**config.mk**
```make
export PLATFORM = ihp-sg13g2
export DESIGN_NAME = kernel_dispatcher
export DESIGN_NICKNAME = d
export VERILOG_FILES = /design/src/rtl/kernel_dispatcher.sv
export SDC_FILE = /design/constraint.sdc
export NUM_CORES = 1
export LEC_CHECK = 0
export BUFFER_PORTS_ARGS = -buffer_cell sg13g2_buf_2
export CAP_MARGIN = 30
export CORE_MARGIN = 20
export CORE_UTILIZATION = 53
export DETAILED_ROUTE_END_ITERATION = 8
export GPL_TIMING_DRIVEN = 0
export PLACE_DENSITY = 0.78
export SKIP_CTS_REPAIR_TIMING = 1
export SYNTH_ARGS = -nofsm -noshare
export SYNTH_HDL_FRONTEND = slang
export SYNTH_SLANG_ARGS = --single-unit
```
**constraint.sdc**
```tcl
create_clock -name clk -period 1.3 [get_ports clk]
set_input_delay 0.13 -clock clk [delete_from_list [all_inputs] [get_ports clk]]
set_output_delay 0.13 -clock clk [all_outputs]
set_load 0.01 [all_outputs]
```
**src/rtl/kernel_dispatcher.sv**
```systemverilog
// Purpose : kernel-launch front end; holds the thread-count DCR, splits the kernel into blocks, and dispatches them across NUM_CORES cores.
// Latency : start at edge E0 enters DISPATCH; block k (all cores free) starts after edge E1+k; done rises on the edge that retires the last block.
// Backpressure: at most one block assigned per edge, only to a free core; start and DCR writes are ignored while dispatching.
//
// Ports:
//   clk, reset (async, active-low)
//   start                        launch request, honoured in IDLE/DONE
//   device_control_write_enable  DCR write strobe, data on device_control_data
//   core_done[i]                 level, block on core i complete (ignored when core idle)
//   core_start[i]                high while core i holds a block
//   core_block_id / core_thread_count   per-core block id and active thread count
//   busy                         high in DISPATCH
//   done                         sticky kernel-complete flag
module kernel_dispatcher #(
    parameter int NUM_CORES         = 2,
    parameter int THREADS_PER_BLOCK = 4,
    parameter int DCR_WIDTH         = 8,
    parameter int BLOCK_ID_WIDTH    = 8,
    parameter int TCW               = $clog2(THREADS_PER_BLOCK + 1)
) (
    input  logic                                clk,
    input  logic                                reset,
    input  logic                                start,
    input  logic                                device_control_write_enable,
    input  logic [DCR_WIDTH-1:0]                device_control_data,
    input  logic [NUM_CORES-1:0]                core_done,
    output logic [NUM_CORES-1:0]                core_start,
    output logic [NUM_CORES*BLOCK_ID_WIDTH-1:0] core_block_id,
    output logic [NUM_CORES*TCW-1:0]            core_thread_count,
    output logic                                busy,
    output logic                                done
);

    localparam int LOG2_TPB = $clog2(THREADS_PER_BLOCK);
    localparam logic [DCR_WIDTH-1:0] TPB_MASK = DCR_WIDTH'(THREADS_PER_BLOCK - 1);

    typedef enum logic [1:0] {
        ST_IDLE     = 2'd0,
        ST_DISPATCH = 2'd1,
        ST_DONE     = 2'd2
    } state_t;

    state_t               state;
    logic [DCR_WIDTH-1:0] dcr;
    logic [DCR_WIDTH-1:0] total_blocks;
    logic [DCR_WIDTH-1:0] blocks_dispatched;
    logic [DCR_WIDTH-1:0] blocks_done;

    logic [DCR_WIDTH-1:0] ceil_blocks;
    logic [DCR_WIDTH-1:0] last_count;
    logic [NUM_CORES-1:0] retire_mask;
    logic [NUM_CORES-1:0] assign_mask;
    logic                 assign_vld;
    logic [DCR_WIDTH-1:0] retire_count;
    logic [DCR_WIDTH-1:0] done_next;
    logic [TCW-1:0]       block_count;

    // ceil(dcr / TPB) without an intermediate add, so dcr at full scale cannot overflow
    assign ceil_blocks = (dcr >> LOG2_TPB) + DCR_WIDTH'((dcr & TPB_MASK) != '0);
    assign last_count  = dcr - ((total_blocks - DCR_WIDTH'(1)) << LOG2_TPB);

    assign retire_mask = core_start & core_done;
    // Lowest clear bit of core_start: cores retiring this edge still read as busy here
    assign assign_mask = ~core_start & (core_start + NUM_CORES'(1));
    assign assign_vld  = (|assign_mask) && (blocks_dispatched < total_blocks);
    assign block_count = (blocks_dispatched == total_blocks - DCR_WIDTH'(1))
                       ? TCW'(last_count) : TCW'(THREADS_PER_BLOCK);

    always_comb begin
        retire_count = '0;
        for (int i = 0; i < NUM_CORES; i++) begin
            if (retire_mask[i]) retire_count = retire_count + DCR_WIDTH'(1);
        end
        done_next = blocks_done + retire_count;
    end

    always_ff @(posedge clk or negedge reset) begin
        if (!reset) begin
            state             <= ST_IDLE;
            dcr               <= '0;
            total_blocks      <= '0;
            blocks_dispatched <= '0;
            blocks_done       <= '0;
            core_start        <= '0;
            core_block_id     <= '0;
            core_thread_count <= '0;
            busy              <= 1'b0;
            done              <= 1'b0;
        end else begin
            if (device_control_write_enable && state != ST_DISPATCH) begin
                dcr <= device_control_data;
            end
            case (state)
                ST_IDLE, ST_DONE: begin
                    if (start) begin
                        done              <= 1'b0;
                        total_blocks      <= ceil_blocks;
                        blocks_dispatched <= '0;
                        blocks_done       <= '0;
                        if (dcr == '0) begin
                            state <= ST_DONE;
                            done  <= 1'b1;
                        end else begin
                            state <= ST_DISPATCH;
                            busy  <= 1'b1;
                        end
                    end
                end
                ST_DISPATCH: begin
                    core_start  <= (core_start & ~retire_mask) | (assign_vld ? assign_mask : '0);
                    blocks_done <= done_next;
                    if (assign_vld) begin
                        blocks_dispatched <= blocks_dispatched + DCR_WIDTH'(1);
                        for (int i = 0; i < NUM_CORES; i++) begin
                            if (assign_mask[i]) begin
                                core_block_id[i*BLOCK_ID_WIDTH +: BLOCK_ID_WIDTH] <= BLOCK_ID_WIDTH'(blocks_dispatched);
                                core_thread_count[i*TCW +: TCW]                   <= block_count;
                            end
                        end
                    end
                    // No block can be outstanding here, so no assignment collides with completion
                    if (done_next == total_blocks) begin
                        state <= ST_DONE;
                        busy  <= 1'b0;
                        done  <= 1'b1;
                    end
                end
                default: state <= ST_IDLE;
            endcase
        end
    end

endmodule

```
==> metrics list, run 1 <==
- For this run, design rule violations remaining after detail routing come to 0.
* Total count of hold-check failures in the final report: 0
- RSZ-0062 raised after global routing: yes
- Signal routing reaches up to Metal5.
* Final critical-path setup slack: -0.1279 ns
- Total of flip-flops plus latches after synthesis: 59
* Post-synth design cell area: 0.005861 mm²
- Shortest period the worst path allows: 1.428 ns
- DRT Metal2 WL: 6166 µm
- F_max: 0.7003 GHz
- For this run, the number of standard cells in the final layout without fillers is 452.
- The number of antenna violations at the first check in global routing came to 0.
- Number of detailed-routing iterations run before antenna repair: 4
* Row count: 27
- Counting instances, the worst hold path has a depth of 3.
- Clock-pin slew was measured on the worst setup and hold paths at 0.03 ns.
- Total wire length: 11710 µm
- Dividing the final minimum period by the clock period gives 109.8%.
* Number of sinks on the clock net: 59
* Port bufs: 39
- Initial drt markers: 216
* Ports placed on the boundary: 40
* Number of cells in the design after placement: 389
* Die Wd: 145.2 µm
- Synth warn: 1
* Post-Place Setup Slack: -0.4791 ns
* Amount of wire on Metal3 after detailed routing: 4631 µm
* Worst vdd ir: 11940 µV
* Antenna fix cells: 0
- For this design the ratio of total power to cell area is 1116 mW/mm².
- Violated checks: fanout limit, setup timing
- First-pass GRT wire length: 17110 µm
- Metal4 wire length: 899 µm
- Measured in cells, the most critical reg-to-reg path has a length of 9.
- Required time at the worst-slack endpoint: 1.51 ns
- Buffer cell driving the clock tree root: sg13g2_buf_4
- Share of layout cells above drive strength 1: 23.01%
- Vias in the first global route: 2581
- Number of different library cells in the post-synthesis netlist: 35
- TritonCTS created 17 clock buffers.
- STA classifies the critical path startpoint as a flip-flop.
- Pin slew with the least headroom to its limit: 0.3906 ns
- Max-fanout violation count: 1
- Type of the worst min-delay path: in -> reg
* Tapcells inserted: 0
- Synth Net Count: 337
- Across the routed clock network, the largest skew measured is 0.004398 ns.
- Pins Over Slew Limit: 0
* Area enclosed by the die boundary: 0.02107 mm²
- Top library cells by usage in the layout, fill and taps aside: sg13g2_buf_1, sg13g2_dfrbpq_1, sg13g2_buf_2
- The floorplan step set the die height to 145.2 µm.
- Counting along the longest clock path gives a buffer depth of 2.
* Average via count per standard cell: 6.177
* Total vias in the final route: 2792
* HPWL Detailed: 8179 µm
- The run finished, with violations left.
- For the worst-skew pair, the clock arrives at the later sink with an insertion delay of 0.33 ns.
- In the synthesized netlist, the number of instances is 323.
- Setup violation total in the final timing report: 24
* CP max FO: 6
- Counting the fill cells in the layout gives 474.
* Worst endpoint data arrival time: 1.64 ns
* CTS tree: done
- For this configuration, the core starts out at a cell density of 54.88%.
* Final GP Congestion: 0.5117
* CTS H-tree lvls: 4
- Entering global routing, the biggest net connects 17 pins.
- At the end of the flow, the number of nets in the layout was 463.
- Number of maximum-capacitance constraint violations: 0
- Per-instance average area after synthesis: 18.14 µm²
- Worst max-slew margin expressed relative to the limit: 84.42%
- Std-Cell Core Area: 0.01068 mm²
* Worst Path Class, Setup: reg -> reg
* Total routing usage reported by global routing: 7.208%
- Summing the sequential cell areas from Yosys gives 49.32% of the chip area.
- CP endpoint kind: flip-flop
- For this run the aggregate overflow at the end of global routing stands at 0.
- Compared with the post-synthesis result, the final layout area differs by 27.46%.
* Static leakage: 262.5 nW
* Drt wl/cell: 25.90 µm
- Most common library cell in the layout ignoring fill and taps: sg13g2_buf_1
* Antenna viol nets, final: 0
==> synth_stat cells <==
| cell | instances | share of area [%] |
|---|---|---|
| sg13g2_a21o_1 | 7 | 1.5 |
| sg13g2_a21oi_1 | 13 | 2.0 |
| sg13g2_a21oi_2 | 1 | 0.25 |
| sg13g2_a221oi_1 | 4 | 0.99 |
| sg13g2_a22oi_1 | 4 | 0.74 |
| sg13g2_and2_1 | 13 | 2.0 |
| sg13g2_and2_2 | 1 | 0.19 |
| sg13g2_and3_1 | 2 | 0.43 |
| sg13g2_and4_1 | 2 | 0.50 |
| sg13g2_buf_1 | 3 | 0.37 |
| sg13g2_buf_2 | 5 | 0.77 |
| sg13g2_buf_4 | 3 | 0.74 |
| sg13g2_buf_8 | 5 | 2.0 |
| sg13g2_dfrbpq_1 | 59 | 49 |
| sg13g2_inv_1 | 8 | 0.74 |
| sg13g2_inv_2 | 1 | 0.12 |
| sg13g2_mux2_1 | 35 | 11 |
| sg13g2_mux2_2 | 1 | 0.34 |
| sg13g2_nand2_1 | 27 | 3.3 |
| sg13g2_nand2b_1 | 11 | 1.7 |
| sg13g2_nand3_1 | 10 | 1.5 |
| sg13g2_nand3b_1 | 3 | 0.65 |
| sg13g2_nand4_1 | 1 | 0.19 |
| sg13g2_nor2_1 | 17 | 2.1 |
| sg13g2_nor2b_1 | 15 | 2.3 |
| sg13g2_nor3_1 | 3 | 0.46 |
| sg13g2_nor3_2 | 1 | 0.28 |
| sg13g2_nor4_1 | 6 | 1.1 |
| sg13g2_nor4_2 | 3 | 1.1 |
| sg13g2_o21ai_1 | 32 | 5.0 |
| sg13g2_or2_1 | 2 | 0.31 |
| sg13g2_or3_1 | 6 | 1.3 |
| sg13g2_or4_1 | 1 | 0.25 |
| sg13g2_xnor2_1 | 11 | 2.7 |
| sg13g2_xor2_1 | 7 | 1.7 |
==> final cells by class <==
class	instances	area [µm²]	area share (%)
Sequential cell	59	2908	38.94
Multi-Input combinational cell	239	2722	36.43
Timing Repair Buffer	111	1194	15.98
Clock buffer	17	391.9	5.247
Buffer	12	176.0	2.356
Inverter	9	50.80	0.6801
Clock inverter	5	27.22	0.3643
==> layer usage <==
layer	GRT usage, %	vias to the layer above
Metal4	0.08745	4
Metal5	0	-
Metal2	18.82	1224
Metal1	-	1429
Metal3	10.89	135
==> per-stage QoR <==
stage,util [%],cell area (µm²),setup TNS [ns],power (mW),hold slack (ns)
global route,69.95,7470,-3.534,8.754,0.06727
CTS,64.07,6842,-11.59,7.682,-0.02010
finish,69.95,7470,-1.515,8.334,0.07077
detailed placement,60.14,6423,-10.61,6.198,0.2674
global placement,58.31,6227,-1.477,5.953,0.2633
floorplan,-,5873,-0.05498,5.415,0.2270
==> critical path, stage by stage (launching register included) <==
cell             delay [ns]
sg13g2_dfrbpq_2        0.21
sg13g2_and2_2          0.12
sg13g2_a21o_1          0.14
sg13g2_buf_8           0.09
sg13g2_and4_1          0.15
sg13g2_buf_8           0.08
sg13g2_mux2_2          0.17
sg13g2_a221oi_1        0.14
sg13g2_buf_2           0.13
sg13g2_a21o_1          0.08
==> flip-flops by register name, summed over array words and instances (netlist names) <==
register / flops
dcr: 8
core_start: 2
blocks_done: 8
state: 2
total_blocks: 7
busy: 1
done: 1
core_thread_count: 6
blocks_dispatched: 8
core_block_id: 16
==> worst paths after layout <==
check | slack, ns | endpoint | from
worst min-delay path | 0.07 | core_start[1] | core_done[1]
max in group asynchronous | 0.67 | core_block_id[4] | reset
worst min register to register | 0.27 | core_block_id[15] | core_block_id[15]
worst max-delay path | -0.13 | state[1] | core_start[0]
worst max register to register | -0.13 | state[1] | core_start[0]
min in group asynchronous | 0.14 | blocks_done[2] | reset
==> report_power, final <==
part	switching, mW	internal (mW)
registers	0.309	3.22
logic	1.52	1.82
clock network	0.530	0.936
==> kinds of logic after synthesis <==
logic type,count (synthesis),synth area share [%]
AOI/OAI and AO/OA,61,10.46
xor gates and xnor gates,18,4.458
buffers and inverters,25,4.768
DFF,59,49.32
muxes,36,11.18
and+or+nand+nor,124,19.81
(Power assumes the default switching activity.)
==> inputs of run 2 (changes only) <==
- GPL_TIMING_DRIVEN: 0 -> 1
- PLACE_DENSITY: 0.78 -> 0.89
==> metrics list, run 2 (synthesis results as in run 1) <==
* Clock slew seen by the registers of the worst setup and hold paths: 0.03 ns (about the same)
- Critical Path Start Type: flip-flop
* RSZ-0062 raised after global routing: yes
* Antenna viol nets, final: 0 (unchanged)
- Antenna violations before repair: 0 (unchanged)
* Die Wd: 145.2 µm (unchanged)
* Average via count per standard cell: 6.153 (-0.38%)
- Net load switching power: 2.217 mW (-6.2%)
- Logic pwr share: 35.0% (-5.1 points)
- Initial core utilization: 54.88% (unchanged)
* Clock network power share: 20.0% (+2.4 points)
* Worst endpoint data arrival time: 1.52 ns (-0.12 ns)
- The share of final-layout standard cells stronger than drive strength 1 is 21.78% (-1.2 points).
- The number of slew-limit violations in the final report is 0 (unchanged).
- Power density over cell area: 1091 mW/mm² (-2.2%)
* Shortest period the worst path allows: 1.300 ns (-0.1276 ns)
- Clock network latency to the later pin of the worst-skew pair: 0.33 ns (about the same)
- First-pass GRT wire length: 16780 µm (-1.9%)
* Share of power burned in registers: 44.9% (+2.6 points)
* Overall die height: 145.2 µm (unchanged)
- Worst reg2reg setup slack: -0.0003 ns (+0.13 ns)
- The total congestion overflow after global routing was 0 (unchanged).
* Maximum number of pins on one net before global-route repair: 17 (unchanged)
- The number of global-route vias before repair came to 2657 (+2.9%).
* Number of sinks on the clock net: 59 (unchanged)
- The flip-flop count of the largest register after layout came to 16 (unchanged).
- Worst vdd ir: 10000 µV (-16%)
- Fin util: 67.58% (-2.4 points)
- The internal power summed over all cells is 5.659 mW (-5.2%).
* CP endpoint kind: flip-flop
* Post-Place Setup Slack: -0.07246 ns (+0.4066 ns)
* Worst Path Class, Setup: reg -> reg
* Post-detailed-route DRC marker count: 0 (unchanged)
- Violated checks: fanout limit, setup timing
- The min-delay analysis places its worst path in the category in -> async.
* Final critical-path setup slack: -0.0003317 ns (+0.1276 ns)
- The number of max-cap violations is 0 (unchanged).
- The max-fanout violation count was 1 (unchanged).
- The count of inserted tapcells was 0 (unchanged).
- HPWL Detailed: 8076 µm (-1.3%)
- Static leakage: 267.3 nW (+1.8%)
* Drt wl/cell: 24.44 µm (-5.6%)
- Most common library cell in the layout ignoring fill and taps: sg13g2_buf_1
- The number of antenna diodes came to 0 (unchanged).
* Port bufs: 39 (unchanged)
- Std-Cell Core Area: 0.01068 mm² (unchanged)
* Worst clock skew: 0.004385 ns (-0.00001247 ns)
- The fill cell total of the finished layout is 495 (+4.4%).
- Final nets: 451 (-2.6%)
* Row count: 27 (unchanged)
- CTS tree: done
- Switching part of the total: 28.14% (-0.20 points)
* Buffer cell driving the clock tree root: sg13g2_buf_4
- The post-route fraction of the period consumed by the critical path was 100.0% (-9.8 points).
- The total routing usage reported by global routing was 7.033% (-0.17 points).
- CP max FO: 5 (-1)
- Ports placed on the boundary: 40 (unchanged)
- Top library cells by usage in the layout, fill and taps aside: sg13g2_buf_1, sg13g2_buf_2, sg13g2_dfrbpq_1
* Register with the most flip-flops: core_block_id
* Pin slew with the least headroom to its limit: 0.3358 ns (-0.05476 ns)
* Setup violation total in the final timing report: 1 (-96%)
- Final GP Congestion: 0.5233 (+2.3%)
* Power after layout: 7.876 mW (-5.5%)
* CTS H-tree lvls: 4 (unchanged)
* Worst max-slew margin expressed relative to the limit: 86.61% (+2.2 points)
- The detailed-route wire length is 11000 µm (-6.0%).
- Initial drt markers: 192 (-11%)
- Result of the run: finished, violations left
- The number of vias in the routed layout came to 2769 (-0.82%).
- Required time at the worst-slack endpoint: 1.51 ns (about the same)
* Number of clock buffers inserted by TritonCTS: 17 (unchanged)
- The maximum achievable frequency was 0.7690 GHz (+9.8%).
- Total count of hold-check failures in the final report: 0 (unchanged)
- Area grow syn2layout: 23.16%
- Number of detailed-routing iterations run before antenna repair: 4 (unchanged)
- Max clock buf depth: 2 (unchanged)
- Area enclosed by the die boundary: 0.02107 mm² (unchanged)
run 2: area by class of cell:
cell class / count / area (µm²) / area share, %
Clock buffer: 27 / 464.5 / 6.435
Multi-Input combinational cell: 239 / 2734 / 37.88
Sequential cell: 59 / 2905 / 40.25
Timing Repair Buffer: 111 / 1036 / 14.35
Inverter: 9 / 50.80 / 0.7039
Clock inverter: 5 / 27.22 / 0.3771
run 2: path summary, 6_finish.rpt:
check	startpoint	to	cells after the start
max in group asynchronous	reset	core_block_id[14]	3
hold reg to reg	core_block_id[7]	core_block_id[7]	1
setup reg to reg	total_blocks[5]	state[1]	8
hold / removal	reset	blocks_dispatched[0]	1
min in group clk	core_done[0]	core_start[0]	3
setup / recovery	total_blocks[5]	state[1]	8
run 2: metal layers:
metal / vias to the layer above / routed length, µm / global-route usage, %
Metal4: 0 / 821 / 0.2842
Metal1: 1421 / - / -
Metal5: - / 0 / 0
Metal2: 1218 / 5941 / 18.89
Metal3: 130 / 4237 / 10.09
run 2: worst max-delay path, stage by stage (launching register included):
cell and delay, ns:
sg13g2_dfrbpq_2 0.21, sg13g2_buf_2 0.09, sg13g2_xnor2_1 0.13, sg13g2_nand3_1 0.15
sg13g2_nor2_1 0.10, sg13g2_nand3_1 0.13, sg13g2_a221oi_1 0.17, sg13g2_buf_2 0.12
sg13g2_a21o_1 0.07
run 2: per-stage QoR:
step	area [µm²]	TNS [ns]	hold WS (ns)	cells
6_report	7218	-0.0003317	0.04219	450
5_1_grt	7218	-0.7082	0.02256	450
4_1_cts	6936	-0.5505	-0.02547	436
3_5_place_dp	6445	-0.4724	0.2668	404
3_3_place_gp	6445	0	0.2662	404
2_1_floorplan	5873	-0.05498	0.2270	323
run 2: power groups by stage:
stage	clock network [mW]	registers [mW]	logic (mW)
3_5_place_dp	0	3.54	2.53
3_3_place_gp	0	3.51	2.43
6_report	1.58	3.54	2.76
2_1_floorplan	0	3.49	1.93
5_1_grt	1.70	3.59	3.00
4_1_cts	1.61	3.52	2.55
